## config.mk

```make
export PLATFORM = ihp-sg13g2
export DESIGN_NAME = note_sequencer_flat
export DESIGN_NICKNAME = d
export VERILOG_FILES = /design/src/rtl/sound_pkg.sv /design/src/rtl/note_sequencer_if.sv /design/src/rtl/note_sequencer.sv /design/src/flat_wrapper.sv
export SDC_FILE = /design/constraint.sdc
export NUM_CORES = 1
export LEC_CHECK = 0
export ABC_AREA = 0
export ABC_CLOCK_PERIOD_IN_PS = 3000
export BUFFER_PORTS_ARGS = -buffer_cell sg13g2_buf_2
export CAP_MARGIN = 20
export CORE_MARGIN = 20
export CORE_UTILIZATION = 28
export CTS_CLUSTER_SIZE = 4
export DETAILED_ROUTE_END_ITERATION = 12
export GPL_ROUTABILITY_DRIVEN = 0
export PLACE_DENSITY = 0.56
export SETUP_SLACK_MARGIN = 0.02
export SLEW_MARGIN = 20
export SYNTH_ARGS = -nofsm -noshare
export SYNTH_HDL_FRONTEND = slang
export SYNTH_SLANG_ARGS = --single-unit
export TNS_END_PERCENT = 100
```

## constraint.sdc

```tcl
create_clock -name i_clk -period 3 [get_ports i_clk]
set_clock_uncertainty 0.05 [all_clocks]
set_input_delay 0.9 -clock i_clk [delete_from_list [all_inputs] [get_ports i_clk]]
set_output_delay 0.9 -clock i_clk [all_outputs]
set_load 0.01 [all_outputs]
```

## src/rtl/sound_pkg.sv

```systemverilog
// rtl/sound_pkg.sv - shared sound constants: pattern entry layout, sequencer states, envelope ROM layout
package sound_pkg;

  // Pattern entry layout: [15:12] instrument, [11:8] duration, [7:0] note
  localparam int ENTRY_INSTR_LSB = 12;
  localparam int ENTRY_INSTR_W   = 4;
  localparam int ENTRY_DUR_LSB   = 8;
  localparam int ENTRY_DUR_W     = 4;
  localparam int ENTRY_NOTE_LSB  = 0;
  localparam int ENTRY_NOTE_W    = 8;

  localparam logic [7:0] NOTE_REST    = 8'h00;
  localparam logic [3:0] DURATION_END = 4'h0;

  // Sequencer states; code 2'd3 is unused and recovers to SEQ_START
  typedef enum logic [1:0] {
    SEQ_START      = 2'd0,
    SEQ_FETCH_ADDR = 2'd1,
    SEQ_READ_DATA  = 2'd2
  } seq_state_t;

  // Envelope generator ROM layout (instrument tables share the ROM with patterns)
  localparam logic [7:0] ENV_ROM_BASE        = 8'h00;
  localparam logic [7:0] ENV_WORDS_PER_INSTR = 8'h04;

  function automatic logic [3:0] entry_instrument(input logic [15:0] entry);
    return entry[ENTRY_INSTR_LSB +: ENTRY_INSTR_W];
  endfunction

  function automatic logic [3:0] entry_duration(input logic [15:0] entry);
    return entry[ENTRY_DUR_LSB +: ENTRY_DUR_W];
  endfunction

  function automatic logic [7:0] entry_note(input logic [15:0] entry);
    return entry[ENTRY_NOTE_LSB +: ENTRY_NOTE_W];
  endfunction

endpackage

```

## src/rtl/note_sequencer_if.sv

```systemverilog
// rtl/note_sequencer_if.sv - pattern ROM bus and voice outputs of the note sequencer
interface note_sequencer_if;
  logic [7:0]  rom_addr;
  logic [15:0] rom_data;
  logic        strobe;
  logic        load_instrument;
  logic [3:0]  instrument;
  logic [7:0]  note;
  logic        gate;

  modport master (
    output rom_addr,
    input  rom_data,
    output strobe,
    output load_instrument,
    output instrument,
    output note,
    output gate
  );

  modport slave (
    input  rom_addr,
    output rom_data,
    input  strobe,
    input  load_instrument,
    input  instrument,
    input  note,
    input  gate
  );
endinterface

```

## src/rtl/note_sequencer.sv

```systemverilog
// rtl/note_sequencer.sv - frame-driven pattern sequencer feeding envelope and oscillator; optional NOTE_SEQUENCER_TRANSPOSE_EN
module note_sequencer
  import sound_pkg::*;
#(
  parameter logic [7:0] BASE_ADDRESS   = 8'h40,
  parameter int         PATTERN_LENGTH = 16
) (
  input  logic                              i_clk,
  input  logic                              i_rst_n,
  input  logic                              i_enable,
  input  logic                              i_frame_tick,
  input  logic                              i_restart,
`ifdef NOTE_SEQUENCER_TRANSPOSE_EN
  input  logic signed [3:0]                 i_transpose,
`endif
  output logic [$clog2(PATTERN_LENGTH)-1:0] o_row_index,
  note_sequencer_if.master                  bus
);

  localparam int ROW_W = $clog2(PATTERN_LENGTH);

  seq_state_t       r_state;
  logic [ROW_W-1:0] r_row;
  logic [3:0]       r_remaining;
  logic             r_strobe;
  logic             r_load;
  logic [3:0]       r_instrument;
  logic [7:0]       r_note;
  logic             r_gate;

  seq_state_t       w_nxt_state;
  logic [ROW_W-1:0] w_nxt_row;
  logic [3:0]       w_nxt_remaining;
  logic             w_nxt_strobe;
  logic             w_nxt_load;
  logic [3:0]       w_nxt_instrument;
  logic [7:0]       w_nxt_note;
  logic             w_nxt_gate;
  logic [7:0]       w_rom_addr;

  logic [3:0]       w_entry_instr;
  logic [3:0]       w_entry_dur;
  logic [7:0]       w_entry_note;
  logic [7:0]       w_note_adj;

  assign w_entry_instr = entry_instrument(bus.rom_data);
  assign w_entry_dur   = entry_duration(bus.rom_data);
  assign w_entry_note  = entry_note(bus.rom_data);

`ifdef NOTE_SEQUENCER_TRANSPOSE_EN
  logic signed [9:0] w_note_sum;
  assign w_note_sum = $signed({2'b00, w_entry_note}) + $signed({{6{i_transpose[3]}}, i_transpose});

  // Transposed pitch, clamped so a real note never collapses into a rest
  always_comb begin
    w_note_adj = w_entry_note;
    if (w_entry_note != NOTE_REST) begin
      if (w_note_sum < 10'sd1)        w_note_adj = 8'd1;
      else if (w_note_sum > 10'sd255) w_note_adj = 8'hFF;
      else                            w_note_adj = w_note_sum[7:0];
    end
  end
`else
  assign w_note_adj = w_entry_note;
`endif

  // State register plus all datapath registers, async-cleared
  always_ff @(posedge i_clk or negedge i_rst_n) begin
    if (!i_rst_n) begin
      r_state      <= SEQ_START;
      r_row        <= '0;
      r_remaining  <= 4'd0;
      r_strobe     <= 1'b0;
      r_load       <= 1'b0;
      r_instrument <= 4'd0;
      r_note       <= 8'd0;
      r_gate       <= 1'b0;
    end else begin
      r_state      <= w_nxt_state;
      r_row        <= w_nxt_row;
      r_remaining  <= w_nxt_remaining;
      r_strobe     <= w_nxt_strobe;
      r_load       <= w_nxt_load;
      r_instrument <= w_nxt_instrument;
      r_note       <= w_nxt_note;
      r_gate       <= w_nxt_gate;
    end
  end

  // Next-state, datapath updates and ROM address; restart overrides everything
  always_comb begin
    w_nxt_state      = r_state;
    w_nxt_row        = r_row;
    w_nxt_remaining  = r_remaining;
    w_nxt_strobe     = 1'b0;
    w_nxt_load       = 1'b0;
    w_nxt_instrument = r_instrument;
    w_nxt_note       = r_note;
    w_nxt_gate       = r_gate;
    w_rom_addr       = 8'h00;

    case (r_state)
      SEQ_START: begin
        if (i_frame_tick && i_enable) begin
          if (r_remaining != 4'd0) begin
            w_nxt_remaining = r_remaining - 4'd1;
            w_nxt_strobe    = 1'b1;
          end else begin
            w_nxt_state = SEQ_FETCH_ADDR;
          end
        end
      end
      SEQ_FETCH_ADDR: begin
        w_rom_addr  = BASE_ADDRESS + 8'(r_row);
        w_nxt_state = SEQ_READ_DATA;
      end
      SEQ_READ_DATA: begin
        if (w_entry_dur != DURATION_END) begin
          w_nxt_note      = w_note_adj;
          // A rest leaves the instrument alone so the envelope keeps its voice
          if (w_entry_note != NOTE_REST) w_nxt_instrument = w_entry_instr;
          w_nxt_gate      = (w_entry_note != NOTE_REST);
          w_nxt_load      = (w_entry_note != NOTE_REST);
          w_nxt_strobe    = 1'b1;
          w_nxt_remaining = w_entry_dur - 4'd1;
          w_nxt_row       = r_row + ROW_W'(1);
          w_nxt_state     = SEQ_START;
        end else if (r_row != '0) begin
          w_nxt_row   = '0;
          w_nxt_state = SEQ_FETCH_ADDR;
        end else begin
          // End marker at row 0: the pattern is empty, stay silent
          w_nxt_gate      = 1'b0;
          w_nxt_remaining = 4'd0;
          w_nxt_state     = SEQ_START;
        end
      end
      default: w_nxt_state = SEQ_START;
    endcase

    if (i_restart) begin
      w_nxt_state     = SEQ_START;
      w_nxt_row       = '0;
      w_nxt_remaining = 4'd0;
      w_nxt_gate      = 1'b0;
      w_nxt_strobe    = 1'b0;
      w_nxt_load      = 1'b0;
    end
  end

  assign bus.rom_addr        = w_rom_addr;
  assign bus.strobe          = r_strobe;
  assign bus.load_instrument = r_load;
  assign bus.instrument      = r_instrument;
  assign bus.note            = r_note;
  assign bus.gate            = r_gate;
  assign o_row_index         = r_row;

endmodule

```

## src/flat_wrapper.sv

```systemverilog
// flat-port wrapper written by rule: the top's interface ports become plain ports
module note_sequencer_flat import sound_pkg::*;
#(
  parameter logic [7:0] BASE_ADDRESS   = 8'h40,
  parameter int         PATTERN_LENGTH = 16
)
  (i_clk, i_rst_n, i_enable, i_frame_tick, i_restart, o_row_index, bus_rom_addr, bus_rom_data, bus_strobe, bus_load_instrument, bus_instrument, bus_note, bus_gate);
  note_sequencer_if bus_i ();
  input  logic i_clk;
  input  logic i_rst_n;
  input  logic i_enable;
  input  logic i_frame_tick;
  input  logic i_restart;
  output logic [$clog2(PATTERN_LENGTH)-1:0] o_row_index;
  output wire logic [$bits(bus_i.rom_addr)-1:0] bus_rom_addr;
  input wire logic [$bits(bus_i.rom_data)-1:0] bus_rom_data;
  output wire logic [$bits(bus_i.strobe)-1:0] bus_strobe;
  output wire logic [$bits(bus_i.load_instrument)-1:0] bus_load_instrument;
  output wire logic [$bits(bus_i.instrument)-1:0] bus_instrument;
  output wire logic [$bits(bus_i.note)-1:0] bus_note;
  output wire logic [$bits(bus_i.gate)-1:0] bus_gate;
  assign bus_rom_addr = bus_i.rom_addr;
  assign bus_i.rom_data = bus_rom_data;
  assign bus_strobe = bus_i.strobe;
  assign bus_load_instrument = bus_i.load_instrument;
  assign bus_instrument = bus_i.instrument;
  assign bus_note = bus_i.note;
  assign bus_gate = bus_i.gate;
  note_sequencer #(.BASE_ADDRESS(BASE_ADDRESS), .PATTERN_LENGTH(PATTERN_LENGTH)) u_core (.i_clk(i_clk), .i_rst_n(i_rst_n), .i_enable(i_enable), .i_frame_tick(i_frame_tick), .i_restart(i_restart), .o_row_index(o_row_index), .bus(bus_i));
endmodule
```

==> flow_summary_export.csv, run 1 <==
group,metric,value,unit
layout,fin_util,35.41,%
sta,relSlewSlack,90.88,%
sta,fanout_violations,0,
yosys,synth_cell_types,26,
sta,fin_tns_setup,0,ps
sta,rsz0062_at_grt,"false",
yosys,synth_warnings,1,
drt,viasPerCell,5.989,
layout,layoutNonFillerInstCount,180,
drt,drt-metal2-wl,2.592,mm
critical_path,critPathLaunchType,"register",
clocking,clockRootBuffer,"buf_4",
hold_path,holdPathStages,1,
critical_path,r2r_cells,4,
job,drv_cap,0,
yosys,synthTopCellsByArea,"dfrbpq_1, mux2_1, nor2_1",
drt,ant_nets,0,
yosys,synth_top_area_share,54.00,%
sta,drv_slew,0,
yosys,synth-compound-area-share,10.87,%
power,p_total,980.6,uW
grt,antenna_found_initial,0,
layout,layout.nets,200,
floorplanning,tap-cell-count,0,
floorplanning,start_util,29.06,%
yosys,synth_top_area_cell,"dfrbpq_1",
clocking,ctsHoldBuffers,0,
layout,drive_above_1_share,29.44,%
hold_path,holdCritPathClass,"reg2reg",
yosys,synth_comb_area_leader,"simple AND/OR/NAND/NOR gates",
drt,metal3RoutedLength,2.218,mm
clocking,cts_setup_buffers,0,
critical_path,path_max_fanout,6,
sta,hold_viol,0,
sta,tightest_slew,228.6,ps
critical_path,crit_family,"simple AND/OR/NAND/NOR gates",
critical_path,path_cells,"nor2b_1, and2_1, buf_2",
sta,fin_crit,1837,ps
drt,vias,1078,
floorplanning,core_area,7804,um2
critical_path,path_buf_inv,1,
drt,drc,0,
clocking,cts_tree,"done",
yosys,synth_seq_cells,25,
grt,grt_pass1_vias,1115,
floorplanning,ios,48,
floorplanning,die_area,16900,um2
yosys,syn_inst,125,
yosys,seq_area_frac_synth,54.00,%
clocking,ctsLongestPathBuffers,2,
critical_path,cp.required,2050,ps
critical_path,cp.arrival,890,ps
critical_path,r2r-start,"u_core.r_state[1]",
critical_path,r2r_setup_slack,1810,ps
drt,first_pass_iters,4,
sta,setup_violations,0,
clocking,cts.htree.levels,2,
critical_path,crit_type,"reg2out",
floorplanning,fp.dieH,130,um
drt,wl,4.919,mm
layout,fillers,531,
clocking,cts_made_buffers,5,
grt,grt_pass1_wl,7.646,mm
grt,track_usage,4.065,%
power,p_leak,0.3228,uW
clocking,post_cts_resized,0,
yosys,avgSynthCellArea,18.14,um2
yosys,synthesis.area,2268,um2
placement,post-dp-hpwl,4.122,mm
yosys,synthTopCellsByCount,"dfrbpq_1, nor2_1, mux2_1",
sta,fmax,544.4,MHz
power,powerDensity,354.9,nW/um2
hold_path,whs_endpoint,"u_core.bus.instrument[2]",
layout,synthToLayoutAreaGrowth,21.84,%
outcome,status,"finished clean",
clocking,cts_num_sinks,25,
drt,wl_per_cell,27.33,um
sta,period_share,61.23,%
grt,grt_max_degree,9,
placement,io_buffer_count,44,
critical_path,regToRegEndpoint,"u_core.bus.instrument[1]",
critical_path,slowest_stage,"nor2b_1",
placement,dp.cells,172,
yosys,synthSimpleGateAreaFrac,21.52,%
floorplanning,die_w,130,um
yosys,synth-xor-area-share,0.6401,%
layout,antenna_cells,0,
critical_path,slowest_delay,250,ps
hold_path,min_from,"u_core.bus.instrument[2]",
clocking,path_clk_slew,50,ps
grt,grt-ovfl-total,0,
yosys,muxShareOfSynthArea,9.601,%
power,peakVddDrop,0.002015,V
critical_path,end_kind,"primary output",
yosys,ys.flop_type,"dfrbpq_1",
drt,metal4WireLength,108,um
yosys,synthMostInstantiatedCell,"dfrbpq_1",
clocking,clkLatencyLatePin,190,ps
drt,drtIter0Drc,54,
floorplanning,rows,23,
cell usage in the layout (no fill, tap or decap), drive strengths merged:
cell     n
nor3     5
nand2b   5
a22oi    5
inv      5
nand4    1
nor2b    6
or2      2
nand2    8
o21ai    7
a21oi    7
or4      1
a221oi   1
mux2    12
nand3    1
and2     6
nor4     4
nor2    13
nand3b   2
buf     56
xnor2    1
tielo    3
dfrbpq  25
a21o     4
registers in the layout (all words and copies together) (netlist names):
signal / cells
u_core.bus.note: 8
u_core.r_state: 2
u_core.bus.load_instrument: 1
u_core.r_remaining: 4
u_core.bus.gate: 1
u_core.bus.instrument: 4
u_core.bus.strobe: 1
u_core.o_row_index: 4
where the power goes:
| group | internal [uW] | total [uW] | switching (uW) |
|---|---|---|---|
| sequential | 591 | 629 | 37.6 |
| combinational | 119 | 215 | 95.9 |
| clock | 64.6 | 137 | 72.1 |
layout make-up:
class / instances / area (um2) / share of cell area, %
Timing Repair Buffer: 51 / 450.0 / 16.28
Tie cell: 3 / 21.77 / 0.7879
Clock inverter: 3 / 16.33 / 0.5909
Inverter: 2 / 10.89 / 0.3940
Sequential cell: 25 / 1225 / 44.32
Multi-Input combinational cell: 91 / 967.1 / 35.00
Clock buffer: 5 / 72.58 / 2.626
cell families (layout without fill, tap and decap cells):
| family | after synthesis | in the layout |
|---|---|---|
| and+or+nand+nor | 54 | 54 |
| DFF | 25 | 25 |
| AOI/OAI and AO/OA | 24 | 24 |
| muxes | 12 | 12 |
| buffers and inverters | 8 | 61 |
| other | 1 | 3 |
| xor gates and xnor gates | 1 | 1 |
worst max path at each step:
| stage | startpoint | endpoint | slack [ps] | cells past startpoint |
|---|---|---|---|---|
| finish | u_core.r_state[0] | bus_rom_addr[3] | 1160 | 3 |
| global route | u_core.r_state[0] | bus_rom_addr[2] | 1090 | 3 |
| CTS | u_core.r_state[0] | bus_rom_addr[2] | 1150 | 3 |
| detailed placement | bus_rom_data[10] | u_core.bus.instrument[3] | 1050 | 5 |
| global placement | bus_rom_data[10] | u_core.bus.instrument[2] | 1090 | 5 |
| floorplan | bus_rom_data[11] | u_core.bus.instrument[0] | 1300 | 5 |
layer usage:
metal	vias to the layer above	track usage (%)	share of wire [%]
Metal1	565	-	-
Metal2	482	10.24	53
Metal3	31	6.503	45
Metal4	0	0	2.2
Metal5	-	0	0
through the flow:
stage / instance area (um2) / worst slack (ps) / hold WS, ps
4_1_cts: 2763 / 1149 / 268.7
3_5_place_dp: 2674 / 1047 / 254.0
5_1_grt: 2763 / 1088 / 280.6
3_3_place_gp: 2674 / 1086 / 250.6
6_report: 2763 / 1163 / 269.3
2_1_floorplan: 2283 / 1299 / 239.9
Power figures use the tool's default switching activity.
==> inputs of run 2 (changes only) <==
--- a/config.mk
+++ b/config.mk
@@ -5,8 +5,8 @@
 export SDC_FILE = /design/constraint.sdc
 export NUM_CORES = 1
 export LEC_CHECK = 0
-export ABC_AREA = 0
-export ABC_CLOCK_PERIOD_IN_PS = 3000
+export ABC_AREA = 1
+export ABC_CLOCK_PERIOD_IN_PS = 1790
 export BUFFER_PORTS_ARGS = -buffer_cell sg13g2_buf_2
 export CAP_MARGIN = 20
 export CORE_MARGIN = 20
==> constraint.sdc (replaced) <==
create_clock -name i_clk -period 1.79 [get_ports i_clk]
set_clock_uncertainty 0.05 [all_clocks]
set_input_delay 0.537 -clock i_clk [delete_from_list [all_inputs] [get_ports i_clk]]
set_output_delay 0.537 -clock i_clk [all_outputs]
set_load 0.01 [all_outputs]
==> flow_summary_export.csv, run 2 <==
group,metric,value,unit
critical_path,r2r-start,"u_core.r_state[1]",
yosys,synth_seq_cells,25,
floorplanning,die_w,133.0,um
drt,vias,1158,
clocking,cts_tree,"done",
placement,post-dp-hpwl,4.086,mm
yosys,seq_area_frac_synth,50.52,%
clocking,cts_num_sinks,25,
sta,fin_crit,1397,ps
drt,wl_per_cell,21.07,um
power,peakVddDrop,0.004111,V
drt,first_pass_iters,4,
job,drv_cap,0,
placement,io_buffer_count,44,
critical_path,end_kind,"register",
floorplanning,start_util,30.10,%
floorplanning,tap-cell-count,0,
sta,fin_hold_ws,240.1,ps
floorplanning,ios,48,
critical_path,cp.required,1810,ps
grt,grt_max_degree,9,
yosys,synthSimpleGateAreaFrac,27.62,%
drt,viasPerCell,5.035,
yosys,synth-compound-area-share,9.581,%
outcome,status,"finished clean",
yosys,synth-xor-area-share,2.994,%
layout,largest_reg_flops,8,
layout,layout_common_cells,"buf_2, nand2_1, inv_1",
drt,ant_nets,0,
yosys,synthMostInstantiatedCell,"nand2_1",
hold_path,holdCritPathClass,"reg2reg",
yosys,ys.flop_type,"dfrbpq_1",
sta,period_share,78.03,%
hold_path,holdPathStages,2,
critical_path,r2r_cells,9,
sta,hold_viol,0,
yosys,synthTopCellsByCount,"nand2_1, inv_1, dfrbpq_1",
yosys,synthTopCellsByArea,"dfrbpq_1, nand2_1, o21ai_1",
layout,antenna_cells,0,
clocking,cts_setup_buffers,0,
power,p_leak,0.3273,uW
critical_path,regToRegEndpoint,"u_core.r_remaining[2]",
yosys,avgSynthCellArea,14.09,um2
floorplanning,rows,23,
clocking,ctsLongestPathBuffers,2,
clocking,cts.htree.levels,2,
layout,layout_commonest_cell,"buf_2",
floorplanning,fp.dieH,133.0,um
sta,fin_tns_setup,0,ps
floorplanning,die_area,17700,um2
hold_path,min_from,"u_core.bus.note[0]",
yosys,synthesis.area,2424,um2
grt,grt-ovfl-total,0,
layout,drive_above_1_share,26.52,%
grt,grt_pass1_vias,1262,
sta,setup_violations,0,
critical_path,cp.arrival,1410,ps
drt,drc,0,
yosys,synth_top_area_cell,"dfrbpq_1",
clocking,ctsHoldBuffers,0,
drt,drtIter0Drc,31,
power,powerDensity,557.1,nW/um2
sta,drv_slew,0,
sta,fanout_violations,0,
critical_path,crit_type,"in2reg",
clocking,cts_made_buffers,5,
critical_path,r2r_setup_slack,650,ps
clocking,clkLatencyLatePin,190,ps
sta,tightest_slew,252.1,ps
sta,rsz0062_at_grt,"false",
clocking,path_clk_slew,50,ps
sta,relSlewSlack,89.95,%
critical_path,critPathLaunchType,"input pin",
grt,track_usage,4.030,%
clocking,clockRootBuffer,"buf_4",
layout,fillers,555,
critical_path,path_max_fanout,8,
grt,grt_pass1_wl,7.574,mm
clocking,post_cts_resized,0,
yosys,synth_warnings,1,
yosys,synth_top_area_share,50.52,%
layout,synthToLayoutAreaGrowth,21.26,%
layout,layout.nets,250,
yosys,synth_comb_area_leader,"simple AND/OR/NAND/NOR gates",
hold_path,whs_endpoint,"u_core.bus.note[0]",
yosys,muxShareOfSynthArea,0,%
yosys,synth_cell_types,19,
yosys,syn_inst,172,
drt,wl,4.845,mm
grt,antenna_found_initial,0,
sta,fmax,715.9,MHz
floorplanning,core_area,8054,um2
-- run 2: cell types whose count changed after synthesis, sizes merged, moves of 5 or more --
cell and change:
nand2 +34, inv +29, o21ai +13, mux2 -12, nand3 +7, and2 -6
a22oi -5
-- run 2: logic make-up (layout without fill, tap and decap cells) --
kind of cell / Yosys count / after routing
compound gates: 25 / 25
xor+xnor: 5 / 5
buf+inv: 35 / 91
flops: 25 / 25
other cells: 1 / 3
simple gates: 81 / 81
-- run 2: through the flow --
stage	cell area (um2)	std cells	power [uW]	util, %	setup WS, ps
floorplan	2439	174	1256	-	455.4
global placement	2850	222	1430	35.39	232.8
detailed placement	2850	222	1430	35.39	163.3
CTS	2939	230	1660	36.49	383.5
global route	2939	230	1736	36.49	303.4
finish	2939	230	1638	36.49	393.2
-- run 2: worst max-delay path, stage by stage --
cell and delay (ps):
buf_2 70, nor2_2 100, nand3_1 250, nand2_2 150
nor2_2 70, buf_1 140, o21ai_1 90
-- run 2: where the power goes --
group	internal (uW)	total, uW	switching (uW)
clock network	108	230	121
registers	983	1040	55.2
logic	170	370	199
-- run 2: area by class of cell --
cell class / count / area [um2] / area share, %
inverter: 31 / 172.4 / 5.864
multi-input combinational: 111 / 974.3 / 33.15
tie: 3 / 21.77 / 0.7407
clock inverter: 3 / 16.33 / 0.5556
timing repair buffer: 52 / 457.2 / 15.56
sequential: 25 / 1225 / 41.67
clock buffer: 5 / 72.58 / 2.469
-- run 2: how the worst max path moves through the flow --
stage | endpoint | slack (ps) | startpoint | cells after the start
4_1_cts | u_core.bus.instrument[2] | 380 | bus_rom_data[9] | 7
3_3_place_gp | u_core.bus.instrument[2] | 230 | bus_rom_data[9] | 7
6_report | u_core.bus.instrument[2] | 390 | bus_rom_data[9] | 7
3_5_place_dp | u_core.bus.instrument[2] | 160 | bus_rom_data[9] | 7
2_1_floorplan | u_core.r_remaining[2] | 460 | bus_rom_data[9] | 8
5_1_grt | bus_rom_addr[0] | 300 | u_core.r_state[0] | 5
-- run 2: routing by layer --
layer   GRT usage (%)  wire length (um)  vias to the layer above
Metal4              0                23                        0
Metal5              0                 0                        -
Metal1              -                 -                      668
Metal2          7.795              2116                      484
Metal3          8.198              2705                        6
